### src/rtl/sram_ctrl_pkg.sv
// Shared types and default sizing for the RW0 SRAM port controller.
// Latency: n/a (types and constants only).
// Backpressure: n/a.
package sram_ctrl_pkg;

  typedef enum logic {
    INIT = 1'b0,
    RUN  = 1'b1
  } state_t;

  typedef enum logic {
    GRANT_W = 1'b0,
    GRANT_R = 1'b1
  } grant_t;

  localparam int DEF_ADDR_W     = 7;
  localparam int DEF_DATA_W     = 8;
  localparam int DEF_DEPTH      = 128;
  localparam int DEF_RESP_DEPTH = 3;

endpackage

### src/rtl/sram_resp_fifo.sv
// Read-response buffer: small synchronous FIFO, head visible combinationally.
// Latency: a push is visible at the head on the following cycle.
// Backpressure: none internally; the caller's credit scheme guarantees no overflow.
module sram_resp_fifo #(
  parameter int DATA_W = 8,
  parameter int DEPTH  = 3,
  localparam int CNT_W = $clog2(DEPTH + 1),
  localparam int PTR_W = (DEPTH > 1) ? $clog2(DEPTH) : 1
) (
  input  logic              clock,
  input  logic              reset,
  input  logic              push,
  input  logic [DATA_W-1:0] push_data,
  input  logic              pop,
  output logic [CNT_W-1:0]  count,
  output logic [DATA_W-1:0] head
);

  logic [DATA_W-1:0] mem [DEPTH];
  logic [PTR_W-1:0]  wr_ptr;
  logic [PTR_W-1:0]  rd_ptr;

  function automatic logic [PTR_W-1:0] bump(input logic [PTR_W-1:0] p);
    return (p == PTR_W'(DEPTH - 1)) ? '0 : p + PTR_W'(1);
  endfunction

  assign head = mem[rd_ptr];

  // Storage is deliberately not reset; only pointers and count are.
  always_ff @(posedge clock) begin
    if (push) mem[wr_ptr] <= push_data;
  end

  // Pointer and occupancy tracking; simultaneous push and pop leave count unchanged.
  always_ff @(posedge clock or posedge reset) begin
    if (reset) begin
      wr_ptr <= '0;
      rd_ptr <= '0;
      count  <= '0;
    end else begin
      if (push) wr_ptr <= bump(wr_ptr);
      if (pop)  rd_ptr <= bump(rd_ptr);
      if (push && !pop)      count <= count + CNT_W'(1);
      else if (pop && !push) count <= count - CNT_W'(1);
    end
  end

endmodule

### src/rtl/sram_port_ctrl.sv
// Arbitrates write/read request streams onto one RW0 SRAM port and zero-fills the array after reset.
// Latency: request accepted in N drives the port in N+1; read response valid in N+3 at the earliest.
// Backpressure: reads are credit-limited by the response buffer; writes/reads alternate under contention.
module sram_port_ctrl
  import sram_ctrl_pkg::*;
#(
  parameter int ADDR_W        = DEF_ADDR_W,
  parameter int DATA_W        = DEF_DATA_W,
  parameter int DEPTH         = DEF_DEPTH,
  parameter int RESP_DEPTH    = DEF_RESP_DEPTH,
  parameter int INIT_ON_RESET = 1
) (
  input  logic              clock,
  input  logic              reset,
  input  logic              w_valid,
  output logic              w_ready,
  input  logic [ADDR_W-1:0] w_addr,
  input  logic [DATA_W-1:0] w_data,
  input  logic              r_valid,
  output logic              r_ready,
  input  logic [ADDR_W-1:0] r_addr,
  output logic              resp_valid,
  input  logic              resp_ready,
  output logic [DATA_W-1:0] resp_data,
  output logic              init_done,
  output logic              sram_en,
  output logic              sram_wmode,
  output logic [ADDR_W-1:0] sram_addr,
  output logic [DATA_W-1:0] sram_wdata,
  input  logic [DATA_W-1:0] sram_rdata
);

  localparam int CNT_W = $clog2(RESP_DEPTH + 1);
  localparam int OCC_W = CNT_W + 2;
  localparam state_t RESET_STATE = (INIT_ON_RESET != 0) ? INIT : RUN;

  state_t            state, next_state;
  grant_t            last_grant;
  logic [ADDR_W:0]   init_cnt;     // one extra bit so DEPTH = 2^ADDR_W ends cleanly
  logic              last_init;
  logic              s1, s2;
  logic [CNT_W-1:0]  count;
  logic              pop;
  logic [OCC_W-1:0]  occ;
  logic              rcred;
  logic              w_acc, r_acc;

  assign last_init  = (init_cnt == (ADDR_W + 1)'(DEPTH - 1));
  assign s1         = sram_en & ~sram_wmode;
  assign resp_valid = (count != '0);
  assign pop        = resp_valid & resp_ready;
  assign occ        = OCC_W'(s1) + OCC_W'(s2) + OCC_W'(count) - OCC_W'(pop);
  assign rcred      = (occ < OCC_W'(RESP_DEPTH));
  assign w_acc      = w_valid & w_ready;
  assign r_acc      = r_valid & r_ready;

  // State register.
  always_ff @(posedge clock or posedge reset) begin
    if (reset) state <= RESET_STATE;
    else       state <= next_state;
  end

  // Next state and request readies; readies never look at their own valid.
  always_comb begin
    next_state = state;
    w_ready    = 1'b0;
    r_ready    = 1'b0;
    init_done  = 1'b0;
    if (state == INIT) begin
      if (last_init) next_state = RUN;
    end else begin
      init_done = 1'b1;
      w_ready   = !r_valid || !rcred || (last_grant == GRANT_R);
      r_ready   = rcred && (!w_valid || (last_grant == GRANT_W));
    end
  end

  // Init address counter, advances once per cycle while clearing.
  always_ff @(posedge clock or posedge reset) begin
    if (reset)               init_cnt <= '0;
    else if (state == INIT)  init_cnt <= init_cnt + (ADDR_W + 1)'(1);
  end

  // Fairness bit: remembers which stream won the last accepted request.
  always_ff @(posedge clock or posedge reset) begin
    if (reset)      last_grant <= GRANT_R;
    else if (w_acc) last_grant <= GRANT_W;
    else if (r_acc) last_grant <= GRANT_R;
  end

  // Registered SRAM port: init writes, then accepted requests in acceptance order.
  always_ff @(posedge clock or posedge reset) begin
    if (reset) begin
      sram_en    <= 1'b0;
      sram_wmode <= 1'b0;
      sram_addr  <= '0;
      sram_wdata <= '0;
    end else if (state == INIT) begin
      sram_en    <= 1'b1;
      sram_wmode <= 1'b1;
      sram_addr  <= init_cnt[ADDR_W-1:0];
      sram_wdata <= '0;
    end else if (w_acc) begin
      sram_en    <= 1'b1;
      sram_wmode <= 1'b1;
      sram_addr  <= w_addr;
      sram_wdata <= w_data;
    end else if (r_acc) begin
      sram_en    <= 1'b1;
      sram_wmode <= 1'b0;
      sram_addr  <= r_addr;
    end else begin
      sram_en    <= 1'b0;
      sram_wmode <= 1'b0;
    end
  end

  // s2 marks the cycle the macro presents data for the read issued last cycle.
  always_ff @(posedge clock or posedge reset) begin
    if (reset) s2 <= 1'b0;
    else       s2 <= s1;
  end

  sram_resp_fifo #(
    .DATA_W (DATA_W),
    .DEPTH  (RESP_DEPTH)
  ) u_resp_fifo (
    .clock     (clock),
    .reset     (reset),
    .push      (s2),
    .push_data (sram_rdata),
    .pop       (pop),
    .count     (count),
    .head      (resp_data)
  );

endmodule

### config.mk
export PLATFORM = asap7
export DESIGN_NAME = sram_port_ctrl
export DESIGN_NICKNAME = d
export VERILOG_FILES = /design/src/rtl/sram_ctrl_pkg.sv /design/src/rtl/sram_resp_fifo.sv /design/src/rtl/sram_port_ctrl.sv
export SDC_FILE = /design/constraint.sdc
export NUM_CORES = 1
export LEC_CHECK = 0
export BUFFER_PORTS_ARGS = -buffer_cell BUFx2_ASAP7_75t_R
export CORE_ASPECT_RATIO = 2
export CORE_MARGIN = 1
export CORE_UTILIZATION = 60
export CORNER = BC
export DETAILED_ROUTE_END_ITERATION = 10
export PLACE_DENSITY = 0.94
export REMOVE_ABC_BUFFERS = 1
export SKIP_CTS_REPAIR_TIMING = 1
export SLEW_MARGIN = 20
export SYNTH_ARGS = -nofsm -noshare
export SYNTH_HDL_FRONTEND = slang
export SYNTH_SLANG_ARGS = --single-unit
### constraint.sdc
# times in ps, capacitances in fF
create_clock -name clock -period 570 [get_ports clock]
set_input_delay 114 -clock clock [delete_from_list [all_inputs] [get_ports clock]]
set_output_delay 114 -clock clock [all_outputs]
set_load 1 [all_outputs]
==> results of run 1 <==
[cell families after synthesis]
family | share of synthesized area (%)
flops | 48.2
fa+ha+maj | 0.813
xor+xnor | 3.11
other cells | 0.106
compound gates | 21.7
simple gates | 16.9
buf+inv | 9.05
[synthesized netlist by cell type]
cell,n
AO21x1,46
INVx1,46
DFFASRHQNx1,34
NOR2x1,25
DFFHQNx1,24
NAND2x1,17
BUFx2,16
AND3x1,12
OA211x2,11
AND2x2,9
AOI21x1,9
OR3x1,6
AO22x1,5
AOI22x1,5
OAI21x1,4
XNOR2x2,4
XOR2x2,4
AND4x2,2
AOI211x1,2
BUFx6f,2
AND2x4,1
AND5x1,1
AO221x1,1
AO32x1,1
BUFx3,1
BUFx4f,1
FAx1,1
INVx2,1
MAJx2,1
NOR2x2,1
OA22x2,1
OR2x2,1
OR4x1,1
OR4x2,1
TIEHIx1,1
[area by class of cell]
type | count | area (um^2) | area share [%]
clock buffer | 12 | 1.56 | 3.12
timing repair buffer | 63 | 4.59 | 9.19
sequential | 58 | 19.9 | 39.8
tap | 86 | 2.51 | 5.02
clock inverter | 4 | 0.292 | 0.584
tie | 34 | 1.49 | 2.98
inverter | 47 | 2.07 | 4.14
multi-input combinational | 172 | 17.6 | 35.2
[final timing paths]
| kind | start | endpoint | slack [ps] | cells after the start |
|---|---|---|---|---|
| min in group asynchronous | reset | sram_wdata[1]$_DFFE_PP0P_ | 120 | 2 |
| worst max-delay path | u_resp_fifo.count[0]$_DFFE_PP0P_ | w_ready | 78 | 9 |
| worst min register to register | last_grant$_DFFE_PP1P_ | last_grant$_DFFE_PP1P_ | 42 | 1 |
| max in group asynchronous | reset | last_grant$_DFFE_PP1P_ | 378 | 2 |
| worst max register to register | u_resp_fifo.count[0]$_DFFE_PP0P_ | sram_addr[2]$_DFFE_PP0P_ | 180 | 9 |
| worst min-delay path | last_grant$_DFFE_PP1P_ | last_grant$_DFFE_PP1P_ | 42 | 1 |
[power breakdown]
part | switching (uW) | internal, uW | leakage, uW | total [uW]
logic | 38.6 | 49.4 | 0.0185 | 88.0
registers | 16.4 | 129 | 0.00765 | 145
clock network | 58.4 | 72.3 | 0.00149 | 131
[metal layers]
layer | vias up | track usage, % | wire length [um]
M1 | 1110 | - | -
M2 | 1475 | 15.9 | 209
M3 | 197 | 20.0 | 414
M4 | 40 | 4.62 | 85
M5 | 0 | 3.50 | 29
M6 | 0 | 0 | 0
M7 | - | 0 | 0
[flip-flops by register name (all words and copies together) (netlist names), 2 cells and up]
name / cells
u_resp_fifo.wr_ptr: 2
init_cnt: 8
sram_wdata: 8
sram_addr: 7
u_resp_fifo.rd_ptr: 2
u_resp_fifo.mem: 24
u_resp_fifo.count: 2
[per-stage QoR]
| stage | util, % | instance area (um^2) | hold slack [ps] | worst slack (ps) |
|---|---|---|---|---|
| final | 73.8 | 50.0 | 41.5 | 78.5 |
| after global routing | 73.8 | 50.0 | 42.4 | 63.1 |
| after CTS | 73.8 | 50.0 | 41.5 | 78.4 |
| after detailed placement | 71.1 | 48.1 | 41.2 | 78.7 |
| after global placement | 71.1 | 48.1 | 41.0 | 88.0 |
| after floorplan | - | 41.0 | 39.9 | 140 |
[critical path, cell delays in order (launching register included)]
cell         delay (ps)
DFFASRHQNx1          67
NAND2x1              21
NAND2x1              19
XNOR2x2              31
FAx1                 50
OA211x2              42
AOI211x1             28
NAND2x1              32
AND2x2               24
BUFx2                14
==> impl_metrics.csv, run 1 <==
group,metric,value,unit
status,status,"completed",
timing,drv_slew,0,
detailed_routing,firstDrtPassIters,3,
grt,grtUsageTotal,9.07,%
final_layout,antenna-diode-count,0,
clock_tree,cts_htree_levels,3,
setup_path,crit_type,"reg2out",
floorplanning,io_pins,64,
detailed_routing,viasPerCell,5.93,
power,powerDensity,7280,nW/um^2
timing,hold_violations,0,
floorplanning,dieArea,108,um^2
setup_path,startpoint_type,"flop",
detailed_routing,wirelength,739,um
grt,grt_overflow,0,
timing,setup_viol,0,
power,p_total,364,uW
grt,grt_pass1_wl,1220,um
floorplanning,initial_core_util,60.9,%
synthesis,synth_cell_type_count,35,
clock_tree,cts_made_buffers,9,
place,routabilityCongestion,0.517,
place,hpwl,580,um
synthesis,ys_warn_count,1,
timing,finalCriticalPeriod,492,ps
timing,setup_tns,0,ps
synthesis,yosysTopAreaCellShare,31.3,%
grt,grt_max_degree,35,
final_layout,finalNonFillerCells,476,
detailed_routing,wl_per_cell,1.55,um
final_layout,area_growth,21.2,%
setup_path,critPathRequiredTime,456,ps
clock_tree,cts_max_path_buffers,2,
synthesis,synth-seq-area-share,48.2,%
min_path,min_path_type,"reg2reg",
detailed_routing,drc,0,
final_layout,finalNetCount,421,
timing,maxSlewHeadroom,35.1,%
synthesis,ys_seq_elements,58,
timing,tightest_slew,208,ps
timing,rsz0062_at_grt,"no",
floorplanning,die_h,13.7,um
clock_tree,clk_latency,45,ps
detailed_routing,dr.first_iter.drc_count,36,
detailed_routing,num_vias,2822,
clock_tree,cts_tree,"done",
detailed_routing,antenna_left,0,
setup_path,cp-end-kind,"output pin",
synthesis,synthTopCellsByArea,"DFFASRHQNx1, DFFHQNx1, AO21x1, NOR2x1, INVx1",
final_layout,drive_gt1_share,29.7,%
clock_tree,clk_pin_slew,16,ps
floorplanning,rows,43,
synthesis,synth_area,41.2,um^2
setup_path,critPathArrivalTime,378,ps
grt,grt_pass1_vias,2789,
synthesis,yosys.area.top_type,"DFFASRHQNx1",
timing,max_freq,2030,MHz
synthesis,synth_cells,298,
setup_path,critPathMaxFanout,7,
place,io_buffers,63,
final_layout,layout_commonest_cell,"BUFx2",
synthesis,synth_area_per_cell,0.138,um^2
timing,fin_skew,2.69,ps
floorplanning,die_x,7.86,um
timing,period_share,86.2,%
clock_tree,clock_sinks,58,
final_layout,layout_common_cells,"BUFx2, INVx1, AO21x1",
final_layout,fillers,328,
clock_tree,clock-root-buffer,"BUFx4",
flow_run,drv_cap,0,
place,placed_cells,460,
power,p_leak,0.0276,uW
floorplanning,core_area,67.7,um^2
power,ir_drop,5.22,mV
Note: power is estimated with default switching activity, not from simulation.
==> run 2, diff against run 1 <==
--- a/config.mk
+++ b/config.mk
@@ -8,10 +8,10 @@
 export BUFFER_PORTS_ARGS = -buffer_cell BUFx2_ASAP7_75t_R
 export CORE_ASPECT_RATIO = 2
 export CORE_MARGIN = 1
-export CORE_UTILIZATION = 60
+export CORE_UTILIZATION = 50
 export CORNER = BC
 export DETAILED_ROUTE_END_ITERATION = 10
-export PLACE_DENSITY = 0.94
+export PLACE_DENSITY = 0.82
 export REMOVE_ABC_BUFFERS = 1
 export SKIP_CTS_REPAIR_TIMING = 1
 export SLEW_MARGIN = 20
==> constraint.sdc (replaced) <==
# times in ps, capacitances in fF
create_clock -name clock -period 474 [get_ports clock]
set_input_delay 94.8 -clock clock [delete_from_list [all_inputs] [get_ports clock]]
set_output_delay 94.8 -clock clock [all_outputs]
set_load 1 [all_outputs]
==> run 2 against run 1 <==
- combinational power up 20%
- design area up 0.50%
- first-iteration DRC count up 64%
- flip-flop and latch count unchanged
- non-clock buffer count up 2
- global-route usage down 1.1 points
- die area up 16%
- power up 17%
- critical endpoint is now r_ready
- highest routed layer unchanged
==> impl_metrics.csv, run 2 (synthesis results as in run 1) <==
group,metric,value,unit
status,status,"completed",
timing,drv_slew,0,
power,switching_share,31.0,%
grt,grt_pass1_vias,2822,
clock_tree,clock_sinks,58,
detailed_routing,antenna_left,0,
timing,layout_setup_ws,27.2,ps
timing,setup_viol,0,
timing,max_freq,2240,MHz
floorplanning,die_x,8.42,um
power,powerDensity,8440,nW/um^2
final_layout,regArea,19.9,um^2
clock_tree,clock-root-buffer,"BUFx4",
final_layout,multi_input_area,17.6,um^2
floorplanning,io_pins,64,
flow_run,drv_cap,0,
detailed_routing,num_vias,2807,
detailed_routing,firstDrtPassIters,4,
clock_tree,clk_latency,45,ps
power,share_seq_of_total_power,41.1,%
min_path,min_path_type,"reg2reg",
setup_path,crit_type,"reg2out",
timing,tightest_slew,216,ps
final_layout,final_cell_area,50.2,um^2
setup_path,cp-end-kind,"output pin",
power,ir_drop,1.79,mV
floorplanning,core_area,80.9,um^2
final_layout,largest_register_ffs,24,
place,hpwl,571,um
timing,period_share,94.3,%
setup_path,critPathRequiredTime,379,ps
timing,finalCriticalPeriod,447,ps
floorplanning,rows,47,
place,routabilityCongestion,0.527,
floorplanning,initial_core_util,51.0,%
place,dp_slack,47.0,ps
power,intPower,293,uW
power,pwr-share-comb,24.9,%
power,p_leak,0.0277,uW
place,io_buffers,63,
power,p_sw,131,uW
clock_tree,cts_tree,"done",
grt,grtUsageTotal,7.95,%
grt,grt_pass1_wl,1260,um
setup_path,critPathArrivalTime,352,ps
final_layout,finalNetCount,423,
timing,maxSlewHeadroom,32.6,%
detailed_routing,viasPerCell,5.78,
detailed_routing,dr.first_iter.drc_count,59,
final_layout,finalCoreUtilization,62.1,%
clock_tree,clk_pin_slew,14,ps
final_layout,drive_gt1_share,29.8,%
power,power_frac_clock,33.9,%
final_layout,fillers,438,
clock_tree,cts_max_path_buffers,2,
timing,rsz0062_at_grt,"no",
timing,fin_skew,3.02,ps
final_layout,layout_commonest_cell,"BUFx2",
final_layout,area_growth,21.8,%
grt,grt_max_degree,35,
timing,hold_ws,42.7,ps
timing,hold_violations,0,
floorplanning,die_h,14.8,um
setup_path,critPathMaxFanout,7,
final_layout,top_register,"u_resp_fifo.mem",
final_layout,antenna-diode-count,0,
setup_path,startpoint_type,"flop",
grt,grt_overflow,0,
place,placed_cell_area,48.5,um^2
detailed_routing,drc,0,
detailed_routing,wl_per_cell,1.51,um
clock_tree,cts_made_buffers,9,
floorplanning,dieArea,125,um^2
timing,setup_tns,0,ps
detailed_routing,wirelength,736,um
clock_tree,cts_htree_levels,3,
final_layout,layout_common_cells,"BUFx2, INVx1, AO21x1",
final_layout,largestRegisters,"u_resp_fifo.mem (24), init_cnt (8), sram_wdata (8)",
[run 2: per-layer routing]
metal	GRT usage (%)	vias up	wire [um]
M4	3.62	36	66
M2	14.4	1518	235
M1	-	1114	-
M5	3.48	0	34
M6	0	0	0
M3	17.2	139	400
M7	0	-	0
[run 2: worst max-delay path, cell delays in order (launching register included)]
cell	delay, ps
DFFASRHQNx1	66
NAND2x1	21
NAND2x1	19
XNOR2x2	31
FAx1	49
MAJx2	25
AOI211x1	32
OA211x2	45
BUFx2	16
[run 2: final cells by class]
type	instances	share of cell area, %
well taps	94	5.46
repair buffers	65	9.49
multi-input cells	172	35.0
clock inverters	2	0.232
inverters	47	4.12
clock buffers	14	3.14
tie cells	34	2.96
flip-flops and latches	58	39.6
[run 2: path summary, 6_finish.rpt]
check	from	to	slack (ps)	cells after the start
setup / recovery	u_resp_fifo.count[0]$_DFFE_PP0P_	r_ready	27	8
hold / removal	last_grant$_DFFE_PP1P_	last_grant$_DFFE_PP1P_	43	1
setup reg to reg	u_resp_fifo.count[0]$_DFFE_PP0P_	sram_addr[2]$_DFFE_PP0P_	88	9
hold reg to reg	last_grant$_DFFE_PP1P_	last_grant$_DFFE_PP1P_	43	1
max in group asynchronous	reset	last_grant$_DFFE_PP1P_	297	2
min in group asynchronous	reset	sram_wdata[1]$_DFFE_PP0P_	101	2
[run 2: power groups by stage]
| stage | Sequential (uW) | Clock (uW) | Combinational, uW |
|---|---|---|---|
| 2_1_floorplan | 176 | 0 | 75.7 |
| 3_5_place_dp | 179 | 0 | 106 |
| 5_1_grt | 175 | 152 | 111 |
| 6_report | 174 | 144 | 106 |
| 4_1_cts | 174 | 146 | 106 |
| 3_3_place_gp | 178 | 0 | 104 |
[run 2: per-stage QoR]
stage	total power (uW)	instances
finish	424	486
CTS	426	486
floorplan	251	311
global placement	283	470
detailed placement	285	470
global route	439	486
